$ cat src/rtl/imem_loader_if.sv
// rtl/imem_loader_if.sv - byte stream in, IMem write port and status out for imem_loader
interface imem_loader_if #(
   parameter int ADDR_W = 10
);
   logic              start;
   logic [7:0]        byte_in;
   logic              byte_valid;
   logic              we;
   logic [ADDR_W-1:0] waddr;
   logic [31:0]       wdata;
   logic              busy;
   logic              cpu_hold;
   logic              done;
   logic              err;

   // master is the host side feeding the stream; slave is the loader itself
   modport master (
      output start, byte_in, byte_valid,
      input  we, waddr, wdata, busy, cpu_hold, done, err
   );

   modport slave (
      input  start, byte_in, byte_valid,
      output we, waddr, wdata, busy, cpu_hold, done, err
   );
endinterface

$ cat src/rtl/imem_loader.sv
// rtl/imem_loader.sv - frames a length-prefixed, XOR-checked byte stream into IMem word writes
module imem_loader #(
   parameter int ADDR_W = 10,
   parameter int DEPTH  = 1024
) (
   input  logic         clk,
   input  logic         clrn,
   imem_loader_if.slave bus
);

   typedef enum logic [2:0] {
      S_IDLE,
      S_LEN_LO,
      S_LEN_HI,
      S_DATA,
      S_CHK,
      S_DONE,
      S_ERR
   } state_t;

   localparam logic [16:0] DEPTH_L = 17'(DEPTH);

   state_t            state;
   state_t            state_d;
   logic [15:0]       count;
   logic [15:0]       word_idx;
   logic [1:0]        byte_idx;
   logic [23:0]       asm_q;
   logic [7:0]        csum;
   logic              we_q;
   logic [ADDR_W-1:0] waddr_q;
   logic [31:0]       wdata_q;
   logic              hold_q;
   logic              err_q;

   logic [16:0]       len_full;
   logic              last_word;
   logic              word_end;
   logic              start_ok;

   // length as it will be once LEN_HI lands; one extra bit keeps the DEPTH compare honest
   assign len_full  = {1'b0, bus.byte_in, count[7:0]};
   assign last_word = (word_idx == (count - 16'd1));
   assign word_end  = (state == S_DATA) && bus.byte_valid && (byte_idx == 2'd3);
   assign start_ok  = (state == S_IDLE) && bus.start;

   always_ff @(posedge clk or negedge clrn) begin
      if (!clrn) begin
         state <= S_IDLE;
      end else begin
         state <= state_d;
      end
   end

   always_comb begin
      state_d = state;
      case (state)
         S_IDLE: begin
            if (bus.start) begin
               state_d = S_LEN_LO;
            end
         end
         S_LEN_LO: begin
            if (bus.byte_valid) begin
               state_d = S_LEN_HI;
            end
         end
         S_LEN_HI: begin
            if (bus.byte_valid) begin
               if ((len_full == 17'd0) || (len_full > DEPTH_L)) begin
                  state_d = S_ERR;
               end else begin
                  state_d = S_DATA;
               end
            end
         end
         S_DATA: begin
            if (word_end && last_word) begin
               state_d = S_CHK;
            end
         end
         S_CHK: begin
            if (bus.byte_valid) begin
               state_d = (bus.byte_in == csum) ? S_DONE : S_ERR;
            end
         end
         S_DONE:  state_d = S_IDLE;
         S_ERR:   state_d = S_IDLE;
         default: state_d = S_IDLE;
      endcase
   end

   always_ff @(posedge clk or negedge clrn) begin
      if (!clrn) begin
         count    <= '0;
         word_idx <= '0;
         byte_idx <= '0;
         asm_q    <= '0;
         csum     <= '0;
         we_q     <= 1'b0;
         waddr_q  <= '0;
         wdata_q  <= '0;
         hold_q   <= 1'b0;
         err_q    <= 1'b0;
      end else begin
         we_q <= word_end;

         if (start_ok) begin
            err_q    <= 1'b0;
            hold_q   <= 1'b1;
            csum     <= '0;
            word_idx <= '0;
            byte_idx <= '0;
         end

         if ((state == S_LEN_LO) && bus.byte_valid) begin
            count[7:0] <= bus.byte_in;
         end

         if ((state == S_LEN_HI) && bus.byte_valid) begin
            count[15:8] <= bus.byte_in;
         end

         // write port registers are separate from asm_q so the next word can start immediately
         if ((state == S_DATA) && bus.byte_valid) begin
            csum     <= csum ^ bus.byte_in;
            byte_idx <= byte_idx + 2'd1;
            case (byte_idx)
               2'd0: asm_q[7:0]   <= bus.byte_in;
               2'd1: asm_q[15:8]  <= bus.byte_in;
               2'd2: asm_q[23:16] <= bus.byte_in;
               default: begin
                  wdata_q  <= {bus.byte_in, asm_q};
                  waddr_q  <= word_idx[ADDR_W-1:0];
                  word_idx <= word_idx + 16'd1;
               end
            endcase
         end

         // hold is only released by a clean finish; an error leaves the CPU stalled
         if (state_d == S_ERR) begin
            err_q <= 1'b1;
         end
         if (state_d == S_DONE) begin
            hold_q <= 1'b0;
         end
      end
   end

   assign bus.we       = we_q;
   assign bus.waddr    = waddr_q;
   assign bus.wdata    = wdata_q;
   assign bus.busy     = (state == S_LEN_LO) || (state == S_LEN_HI) ||
                         (state == S_DATA)   || (state == S_CHK);
   assign bus.cpu_hold = hold_q;
   assign bus.done     = (state == S_DONE);
   assign bus.err      = err_q;

endmodule

$ cat src/flat_wrapper.sv
// flat-port wrapper written by rule: the top's interface ports become plain ports
module imem_loader_flat 
#(
   parameter int ADDR_W = 10,
   parameter int DEPTH  = 1024
)
  (clk, clrn, bus_start, bus_byte_in, bus_byte_valid, bus_we, bus_waddr, bus_wdata, bus_busy, bus_cpu_hold, bus_done, bus_err);
  imem_loader_if #(.ADDR_W(ADDR_W)) bus_i ();
  input  logic clk;
  input  logic clrn;
  input wire logic [$bits(bus_i.start)-1:0] bus_start;
  input wire logic [$bits(bus_i.byte_in)-1:0] bus_byte_in;
  input wire logic [$bits(bus_i.byte_valid)-1:0] bus_byte_valid;
  output wire logic [$bits(bus_i.we)-1:0] bus_we;
  output wire logic [$bits(bus_i.waddr)-1:0] bus_waddr;
  output wire logic [$bits(bus_i.wdata)-1:0] bus_wdata;
  output wire logic [$bits(bus_i.busy)-1:0] bus_busy;
  output wire logic [$bits(bus_i.cpu_hold)-1:0] bus_cpu_hold;
  output wire logic [$bits(bus_i.done)-1:0] bus_done;
  output wire logic [$bits(bus_i.err)-1:0] bus_err;
  assign bus_i.start = bus_start;
  assign bus_i.byte_in = bus_byte_in;
  assign bus_i.byte_valid = bus_byte_valid;
  assign bus_we = bus_i.we;
  assign bus_waddr = bus_i.waddr;
  assign bus_wdata = bus_i.wdata;
  assign bus_busy = bus_i.busy;
  assign bus_cpu_hold = bus_i.cpu_hold;
  assign bus_done = bus_i.done;
  assign bus_err = bus_i.err;
  imem_loader #(.ADDR_W(ADDR_W), .DEPTH(DEPTH)) u_core (.clk(clk), .clrn(clrn), .bus(bus_i));
endmodule
$ cat config.mk
export PLATFORM = ihp-sg13g2
export DESIGN_NAME = imem_loader_flat
export DESIGN_NICKNAME = d
export VERILOG_FILES = /design/src/rtl/imem_loader_if.sv /design/src/rtl/imem_loader.sv /design/src/flat_wrapper.sv
export SDC_FILE = /design/constraint.sdc
export NUM_CORES = 1
export LEC_CHECK = 0
export BUFFER_PORTS_ARGS = -buffer_cell sg13g2_buf_2
export CAP_MARGIN = 10
export CELL_PAD_IN_SITES_DETAIL_PLACEMENT = 1
export CELL_PAD_IN_SITES_GLOBAL_PLACEMENT = 1
export CORE_MARGIN = 20
export CORE_UTILIZATION = 44
export CTS_BUF_LIST = sg13g2_buf_16
export DETAILED_ROUTE_END_ITERATION = 10
export MAX_ROUTING_LAYER = Metal4
export PLACE_DENSITY = 0.71
export RECOVER_POWER = 50
export SETUP_SLACK_MARGIN = 0.02
export SLEW_MARGIN = 10
export SYNTH_ARGS = -nofsm -noshare
export SYNTH_HDL_FRONTEND = slang
export SYNTH_SLANG_ARGS = --single-unit
$ cat constraint.sdc
create_clock -name clk -period 1.6 [get_ports clk]
set_input_delay 0.32 -clock clk [delete_from_list [all_inputs] [get_ports clk]]
set_output_delay 0.32 -clock clk [all_outputs]
set_load 0.03 [all_outputs]
==> results of run 1 <==
-- layout by cell type (no fill, tap or decap), types with 5 or more instances in the layout --
master	count
inv_1	30
dfrbpq_1	114
and4_1	5
xor2_1	18
and3_1	7
buf_2	40
nor3_1	11
nor2_1	29
buf_1	74
nor4_1	7
nand2_1	15
a22oi_1	5
nor2b_1	7
a21oi_1	8
buf_16	49
mux2_1	89
nand3_1	11
nand2b_1	18
and2_1	7
o21ai_1	31
xnor2_1	11
-- cell usage after synthesis, drive strengths merged (4+ instances only) --
library cell,count,area [µm²]
mux2,90,1630
nor2,29,210
a22oi,5,54.2
xor2,18,261
and2,7,63.5
xnor2,11,160
nor2b,7,63.5
nand3,11,99.8
nor3,12,116
dfrbpq,114,5580
nand2,17,127
and3,7,88.9
nor4,11,163
o21ai,31,281
a21oi,8,72.6
and4,5,72.6
inv,16,87.1
nand3b,4,50.8
buf,38,372
nand2b,19,178
-- critical path, delay by kind of cell, from the launching register on --
| kind | cells | cell delay (ns) |
|---|---|---|
| AOI/OAI and AO/OA | 1 | 0.08 |
| DFF | 1 | 0.25 |
| and+or+nand+nor | 5 | 0.98 |
-- logic make-up (layout without fill, tap and decap cells) --
| family | Yosys count | in the layout | share of synthesized area (%) |
|---|---|---|---|
| mux | 90 | 90 | 16.6 |
| buf+inv | 54 | 195 | 4.66 |
| simple gates | 135 | 135 | 13.2 |
| compound gates | 47 | 47 | 4.53 |
| flops | 114 | 114 | 56.7 |
| xor+xnor | 29 | 29 | 4.28 |
-- power by group through the flow --
| stage | combinational (W) | clock [W] | sequential [W] |
|---|---|---|---|
| after floorplan | 0.00110 | 0 | 0.00495 |
| after global placement | 0.00131 | 0 | 0.00506 |
| after detailed placement | 0.00135 | 0 | 0.00508 |
| after CTS | 0.00138 | 0.00595 | 0.00507 |
| after global routing | 0.00151 | 0.00611 | 0.00512 |
| final | 0.00136 | 0.00592 | 0.00507 |
-- metrics by stage --
step | power, W | hold slack, ns
4_1_cts | 0.0124 | 0.264
3_5_place_dp | 0.00642 | 0.287
2_1_floorplan | 0.00605 | 0.278
5_1_grt | 0.0127 | 0.295
6_report | 0.0123 | 0.289
3_3_place_gp | 0.00637 | 0.277
-- state kept, by name, indices dropped and copies added (netlist names) --
name / flops
u_core.asm_q: 24
u_core.bus.cpu_hold: 1
u_core.bus.err: 1
u_core.bus.waddr: 10
u_core.bus.wdata: 32
u_core.bus.we: 1
u_core.byte_idx: 2
u_core.count: 16
u_core.csum: 8
u_core.state: 3
u_core.word_idx: 16
-- cell type report --
cell class                 count  area (µm²)  share of cell area, %
clock buffer                  49        2220                   17.5
clock inverter                14        76.2                  0.599
inverter                      16        87.1                  0.685
multi-input combinational    301        3800                   29.9
sequential                   114        5580                   43.9
timing repair buffer         116         938                   7.38
-- worst min path at each step --
stage	startpoint	to	slack, ns	cells past startpoint
global placement	u_core.bus.err	u_core.bus.err	0.28	2
finish	bus_byte_in[3]	u_core.csum[3]	0.29	3
detailed placement	u_core.bus.err	u_core.bus.err	0.29	2
floorplan	u_core.csum[0]	u_core.csum[0]	0.28	2
CTS	clrn	u_core.bus.wdata[31]	0.26	1
global route	bus_byte_in[3]	u_core.csum[3]	0.29	3
-- what timing repair did --
item	in CTS	in global routing
hold endpoints to repair	0	0
hold buffers	0	0
setup buffers	0	2
setup endpoints to repair	0	2
resized for setup	0	1
-- layer usage --
metal	track usage, %	up-vias	routed length [µm]	part of all wire (%)
Metal1	-	1977	-	-
Metal2	19.1	1822	11100	54
Metal3	12.9	28	9170	45
Metal4	0	0	196	0.96
Metal5	-	-	0	0
==> metrics.md, run 1 <==
| Metric | Value |
|---|---|
| Status | finished, violations left |
| Failing checks | max-fanout violations |
| Per-cell routed wire length | 33.6 µm |
| Finished Layout Cells | 610 |
| N_taps | 0 |
| Max-fanout violation count | 1 |
| Initial antenna violation count | 0 |
| Switching power | 0.00252 W |
| R2R depth | 6 |
| Vias in the first global route | around 4300 |
| Max H-tree Level | 5 |
| Yosys reg bits | 114 |
| Comb power frac | 11.1% |
| Clock power frac | 47.9% |
| Later-pin clock latency in the skew report | 0.28 ns |
| Setup violations, final | 0 |
| Hold Violations, Final | 0 |
| Yosys warns | 1 |
| Setup total negative slack | 0 ns |
| GRT Overall Usage | 10.9% |
| Part of the cycle the worst path needs | 90.8% |
| Worst setup endpoint | u_core.state[2] |
| CP required | 1.76 ns |
| ANT nets after route | 0 |
| Int Pwr | ~0.0098 W |
| Wirelength, routed | 20.5 mm |
| Port Buffers | 58 |
| Via density | 6.27 |
| Maximum vdd ir drop | 5.33 mV |
| Syn Area/Cell | 21.0 µm² |
| Hold Crit Class | in -> reg |
| DIE AREA | 35900 µm² |
| Startpoint types | register |
| Worst-margin pin slew | about 0.33 ns |
| Share of layout cells above drive strength 1 | ~17% |
| Vias after detailed routing | 3827 |
| Sequential-to-total area share from yosys stat | 56.7% |
| Net Count, Synth | 481 |
| RSZ-0062 raised after global routing | no |
| Core area | 21400 µm² |
| Total grt overflow | 0 |
| Reg2reg end | u_core.state[2] |
| Post-Place Worst Slack | 0.00310 ns |
| Total of fill cells in the finished design | 1236 |
| DRC viols | 0 |
| CTS tree | done |
| CP max stage delay | ~0.28 ns |
| Pre-antenna DRT Iters | 4 |
| Nets | a little over 600 |
| Placer Congestion | between 0.6 and 0.7 |
| Fmax | between 600 and 700 MHz |
| Crit path launch | u_core.count[0] |
| Starting density of the core | approximately 46% |
| R2r startpoint | u_core.count[0] |
| Sink Count | 114 |
| Crit-path cells | nor4_2 > and3_1 > a21oi_1 > nor4_1 > and4_1 > nand2b_1 |
| Initial DRC Count | 157 |
| Util after Layout | 59.3% |
| Root Driver | buf_16 |
| PD cells | approximately 970 nW/µm² |
| Area Overhead vs Synth | 29.1% |
| Crit path kind | reg -> reg |
| Mapped Cells | 469 |
| Worst EP arrival | 1.61 ns |
| Slowest CP cell | nor4_2 |
| Post-DP Area | around 10000 µm² |
| Clock transition at path regs | 0.02 ns |
| N_diodes | 0 |
| Switching Share | 20.4% |
| First-pass GRT wire length | around 32 mm |
| Period minus WS final | 1.45 ns |
| Reg2reg setup slack | 0.15 ns |
| Main synth FF type | dfrbpq_1 |
| Critical Path Sink Type | register |
| Sequential share of power | 41.0% |
| Leakage power | 604 nW |
| HPWL Detailed | 13.9 mm |
| Dpl cells | 545 |
| Slew Viols, Final | 0 |
| Total CTS buffers | 49 |
| Clock Skews | 0.00687 ns |
| CTS max path bufs | 3 |
| Mapped cell area | between 9000 and 10000 µm² |
| CP max FO | 8 |
| Largest net degree at the start of global routing | 17 |
| Slew HR | 86.7% |
| Cell variety after synth | 33 |
| DIE HEIGHT | 190 µm |
| Max-cap violations | 0 |
| # rows | 38 |
| Design area | 12700 µm² |
| Die width | between 150 and 200 µm |
| Ports | slightly below 60 |
| Final worst slack | between 0.1 and 0.15 ns |
(Power assumes the default switching activity.)
==> inputs of run 2 (changes only) <==
Settings changed: CORE_UTILIZATION 44 to 30, PLACE_DENSITY 0.71 to 0.5.
==> metrics.md, run 2 (synthesis results as in run 1) <==
| Metric | Value |
|---|---|
| Status | finished, violations left |
| Failing checks | max-fanout violations |
| Largest net degree at the start of global routing | 17 |
| Clock transition at path regs | 0.02 ns |
| Later-pin clock latency in the skew report | 0.29 ns |
| Reg2reg setup slack | 0.15 ns |
| Worst EP arrival | 1.60 ns |
| CP bufs+invs | 0 |
| Slew Viols, Final | 0 |
| Grt Metal4 use | 0% |
| Root Driver | buf_16 |
| GR Layer Usage Metal3 | 9.35% |
| Clock power frac | 47.6% |
| ANT nets after route | 0 |
| Period minus WS final | ~1.5 ns |
| Comb power frac | 11.7% |
| Highest-count cells in the layout ignoring fill and taps | dfrbpq_1 (114), mux2_1 (89), buf_1 (78) |
| R2r startpoint | u_core.count[0] |
| Gr busiest metal | Metal2 |
| Starting density of the core | 30.6% |
| CP required | 1.74 ns |
| Finished Layout Cells | 619 |
| PD cells | 961 nW/µm² |
| N_taps | 0 |
| Delay-heaviest family, CP | simple AND/OR/NAND/NOR gates |
| Crit-path cells | nor4_2 > and3_1 > a21oi_1 > nor4_1 > and4_1 > o21ai_1 |
| Max H-tree Level | 5 |
| Crit path launch | u_core.count[0] |
| Nets | approximately 620 |
| DRC viols | 0 |
| Metal2 WL | 10.9 mm |
| Switching Share | 19.9% |
| Metal2 Usage GRT | a little over an eighth |
| Vias in the first global route | 4169 |
| Fmax | 689 MHz |
| Wirelength, routed | 20.2 mm |
| Levels on crit path | 6 |
| Crit path kind | reg -> reg |
| # rows | 47 |
| Max reg flops | 32 |
| CTS tree | done |
| Util after Layout | 39.8% |
| Leakage power | 1270 nW |
| Slowest CP cell | nor4_2 |
| DIE AREA | 48900 µm² |
| Hold Crit Class | in -> reg |
| First-pass GRT wire length | 30.7 mm |
| Die width | 221 µm |
| Maximum vdd ir drop | 16.7 mV |
| Initial antenna violation count | 0 |
| Port Buffers | 58 |
| Share of layout cells above drive strength 1 | 17.1% |
| Via density | roughly 6.0 |
| Worst-margin pin slew | 0.359 ns |
| Setup total negative slack | 0 ns |
| Worst setup endpoint | u_core.state[1] |
| DIE HEIGHT | 221 µm |
| Commonest non-fill, non-tap cell in the layout | dfrbpq_1 |
| Metal3 WL | 9.22 mm |
| Total grt overflow | 0 |
| Part of the cycle the worst path needs | 90.8% |
| R2R depth | 6 |
| Startpoint types | register |
| Max-fanout violation count | 1 |
| Fin Hold WS | approximately 0.27 ns |
| Pwr Total | 0.0123 W |
| GRT Overall Usage | ~7.8% |
| Setup violations, final | 0 |
| Slew HR | 85.7% |
| Per-cell routed wire length | around 33 µm |
| Hold buffers post-CTS | 0 |
| HPWL Detailed | 15.0 mm |
| Initial DRC Count | 83 |
| RSZ-0062 raised after global routing | yes |
| N_diodes | 0 |
| Ports | 59 |
| Critical Path Sink Type | register |
| CTS max path bufs | 3 |
| Switching power | roughly 0.0024 W |
| Int Pwr | slightly below 0.01 W |
| Pre-antenna DRT Iters | 4 |
| Area Overhead vs Synth | 30.1% |
| Metal4 WL | 52 µm |
| Total CTS buffers | 49 |
| Placer Congestion | slightly below 0.6 |
| Core area | approximately 32000 µm² |
| Dpl cells | 554 |
| CP max stage delay | 0.28 ns |
| Clock Skews | 0.0256 ns |
| Hold Violations, Final | 0 |
| Sink Count | roughly 110 |
| Sequential share of power | 40.6% |
| Max-cap violations | 0 |
| CP max FO | 5 |
| Vias after detailed routing | 3732 |
| Reg2reg end | u_core.state[1] |
## run 2: cell types whose count changed in the layout (fill, tap and decap cells not counted)
cell	before	now
buf_2	40	43
buf_8	1	2
buf_1	74	78
buf_4	1	2
## run 2: cell type report
class	count	area [µm²]
Fill cell	2073	19300
Timing Repair Buffer	125	1030
Clock buffer	49	2220
Clock inverter	14	76.2
Sequential cell	114	5580
Inverter	16	87.1
Multi-Input combinational cell	301	3800
## run 2: repair_timing
item / in CTS / in global routing
setup buffers: 0 / 2
endpoints found under the setup margin: 0 / 7
gates resized for setup: 0 / 1
## run 2: worst register-to-register path: cells and delay by family (launching register included)
family,cells,stage delay [ns]
simple gates,4,0.94
flops,1,0.19
compound gates,2,0.17
## run 2: through the flow
stage | cell area, µm² | setup slack, ns
after floorplan | 9840 | 0.124
after global placement | 10600 | 0.0211
after detailed placement | 10600 | -0.0275
after CTS | 12900 | 0.0809
after global routing | 12800 | -0.00508
final | 12800 | 0.148
## run 2: metal layers
metal | vias to the layer above | part of all wire, %
Metal5 | - | 0
Metal4 | 0 | 0.26
Metal3 | 12 | 46
Metal2 | 1724 | 54
Metal1 | 1996 | -
## run 2: worst min-delay path by stage
stage / depth (start not counted) / endpoint / slack [ns] / start
6_report: 2 / u_core.asm_q[13] / 0.27 / bus_byte_in[5]
5_1_grt: 2 / u_core.asm_q[13] / 0.22 / bus_byte_in[5]
4_1_cts: 2 / u_core.asm_q[13] / 0.24 / bus_byte_in[5]
3_5_place_dp: 2 / u_core.bus.err / 0.29 / u_core.bus.err
3_3_place_gp: 2 / u_core.bus.err / 0.29 / u_core.bus.err
2_1_floorplan: 2 / u_core.csum[0] / 0.28 / u_core.csum[0]
## run 2: power groups by stage
stage	clock network, W	logic, W	registers [W]
after floorplan	0	0.00110	0.00495
after global placement	0	0.00144	0.00501
after detailed placement	0	0.00146	0.00502
after CTS	0.00592	0.00147	0.00500
after global routing	0.00609	0.00159	0.00506
final	0.00586	0.00144	0.00500
==> inputs of run 3 (changes only) <==
Settings changed: SETUP_SLACK_MARGIN 0.02 to 0.15.
Clock period 1.6 ns to 1.75 ns, I/O delays scaled along.
==> metrics.md, run 3 (synthesis results as in run 1) <==
| Metric | Value |
|---|---|
| Initial antenna violation count | 0 |
| Final worst slack | 0.272 ns |
| Post-Place Worst Slack | 0.00983 ns |
| Crit-path cells | nor4_1 > buf_1 > and3_1 > a21oi_1 > nor4_1 > and4_2 > nand2b_1 |
| Critical Path Sink Type | register |
| CP bufs+invs | 1 |
| CP required | approximately 1.9 ns |
| PD cells | 886 nW/µm² |
| Area Overhead vs Synth | 28.8% |
| Wirelength, routed | 20.2 mm |
| Hold Crit Class | reg -> reg |
| Max reg flops | 32 |
| DRC viols | 0 |
| # rows | 47 |
| First-pass GRT wire length | about 31 mm |
| Share of layout cells above drive strength 1 | 16.5% |
| Highest-count cells in the layout ignoring fill and taps | dfrbpq_1 (114), mux2_1 (89), buf_1 (71) |
| Vias in the first global route | approximately 4200 |
| Failing checks | max-fanout violations |
| Nets | 606 |
| CTS tree | done |
| Largest net degree at the start of global routing | 17 |
| Period minus WS final | 1.48 ns |
| Sink Count | roughly 110 |
| CP max stage delay | 0.26 ns |
| Initial DRC Count | 137 |
| DIE HEIGHT | 221 µm |
| Per-cell routed wire length | approximately 33 µm |
| Later-pin clock latency in the skew report | between 0.2 and 0.3 ns |
| RSZ-0062 raised after global routing | no |
| Starting density of the core | 30.6% |
| Startpoint types | register |
| Max H-tree Level | 5 |
| CP max FO | 5 |
| Crit path kind | reg -> reg |
| Status | finished, violations left |
| Slew Viols, Final | 0 |
| Via density | 6.07 |
| Vias after detailed routing | 3679 |
| N_diodes | 0 |
| Core area | 32100 µm² |
| Max-cap violations | 0 |
| Commonest non-fill, non-tap cell in the layout | dfrbpq_1 |
| Maximum vdd ir drop | 7.91 mV |
| HPWL Detailed | 14.7 mm |
| Setup total negative slack | 0 ns |
| Die width | 221 µm |
| Hold Violations, Final | 0 |
| R2R depth | 7 |
| Hold Path Stages | 2 |
| Slowest CP cell | and4_2 |
| Slew HR | 85.1% |
| Placer Congestion | 0.593 |
| Worst EP arrival | between 1.5 and 2 ns |
| Root Driver | buf_16 |
| Leakage power | roughly 1300 nW |
| Clock Skews | 0.0104 ns |
| Most used cell, CP | nor4_1 |
| Fmax | ~680 MHz |
| Port Buffers | 58 |
| Total CTS buffers | 49 |
| R2r startpoint | u_core.count[3] |
| Hold buffers post-CTS | 0 |
| ANT nets after route | 0 |
| Delay-heaviest family, CP | simple AND/OR/NAND/NOR gates |
| DIE AREA | a little under 50000 µm² |
| Total of fill cells in the finished design | 2103 |
| Ports | 59 |
| N_taps | 0 |
| Setup violations, final | 0 |
| Levels on crit path | 7 |
| Max-fanout violation count | 1 |
| Worst-margin pin slew | 0.375 ns |
| GRT Overall Usage | 7.85% |
| Hold path startpoint | u_core.bus.err |
| Part of the cycle the worst path needs | between 80% and 90% |
| CTS max path bufs | 3 |
| Pre-antenna DRT Iters | 4 |
| Total grt overflow | 0 |
| Clock transition at path regs | 0.02 ns |
| Crit path launch | u_core.count[3] |
[run 3: worst paths after layout]
path                                      end  slack (ns)
hold / removal                 u_core.bus.err        0.30
min in group asynchronous     u_core.asm_q[8]        0.56
hold reg to reg                u_core.bus.err        0.30
max in group asynchronous  u_core.word_idx[5]        0.74
setup / recovery              u_core.state[2]        0.27
setup reg to reg              u_core.state[2]        0.27
[run 3: final cells by class]
type / count / area, µm² / share of cell area [%]
Clock buffer: 49 / 2220 / 17.5
Clock inverter: 14 / 76.2 / 0.601
Inverter: 16 / 87.1 / 0.687
Multi-Input combinational cell: 301 / 3800 / 30.0
Sequential cell: 114 / 5580 / 44.1
Timing Repair Buffer: 112 / 902 / 7.11
[run 3: tightest hold or removal path, cell delays in order (launching register included)]
cell      delay (ns)
dfrbpq_1        0.17
nand2_1         0.04
o21ai_1         0.05
[run 3: routing by layer]
layer	routed length, µm	vias to the layer above	track usage (%)
Metal2	11000	1696	13.7
Metal4	86	0	0
Metal1	-	1969	-
Metal3	9120	14	9.39
Metal5	0	-	-
[run 3: repair_timing]
| action | CTS | global route |
|---|---|---|
| setup buffers | 0 | 4 |
| endpoints found under the setup margin | 0 | 7 |
| resized for setup | 0 | 1 |
[run 3: where the power goes]
| part | internal (W) | switching (W) | total, W |
|---|---|---|---|
| combinational | 0.000629 | 0.000612 | 0.00124 |
| clock | 0.00407 | 0.00130 | 0.00537 |
| sequential | 0.00429 | 0.000326 | 0.00462 |
| total | 0.00899 | 0.00224 | 0.0112 |
[run 3: per-stage QoR]
step	hold slack [ns]	std cells	total power [W]	util (%)	cell area, µm²
floorplan	0.278	469	0.00553	-	9840
global placement	0.291	539	0.00586	32.3	10400
detailed placement	0.283	539	0.00590	32.3	10400
CTS	0.275	602	0.0113	39.5	12700
global route	0.284	606	0.0116	39.4	12700
finish	0.295	606	0.0112	39.4	12700
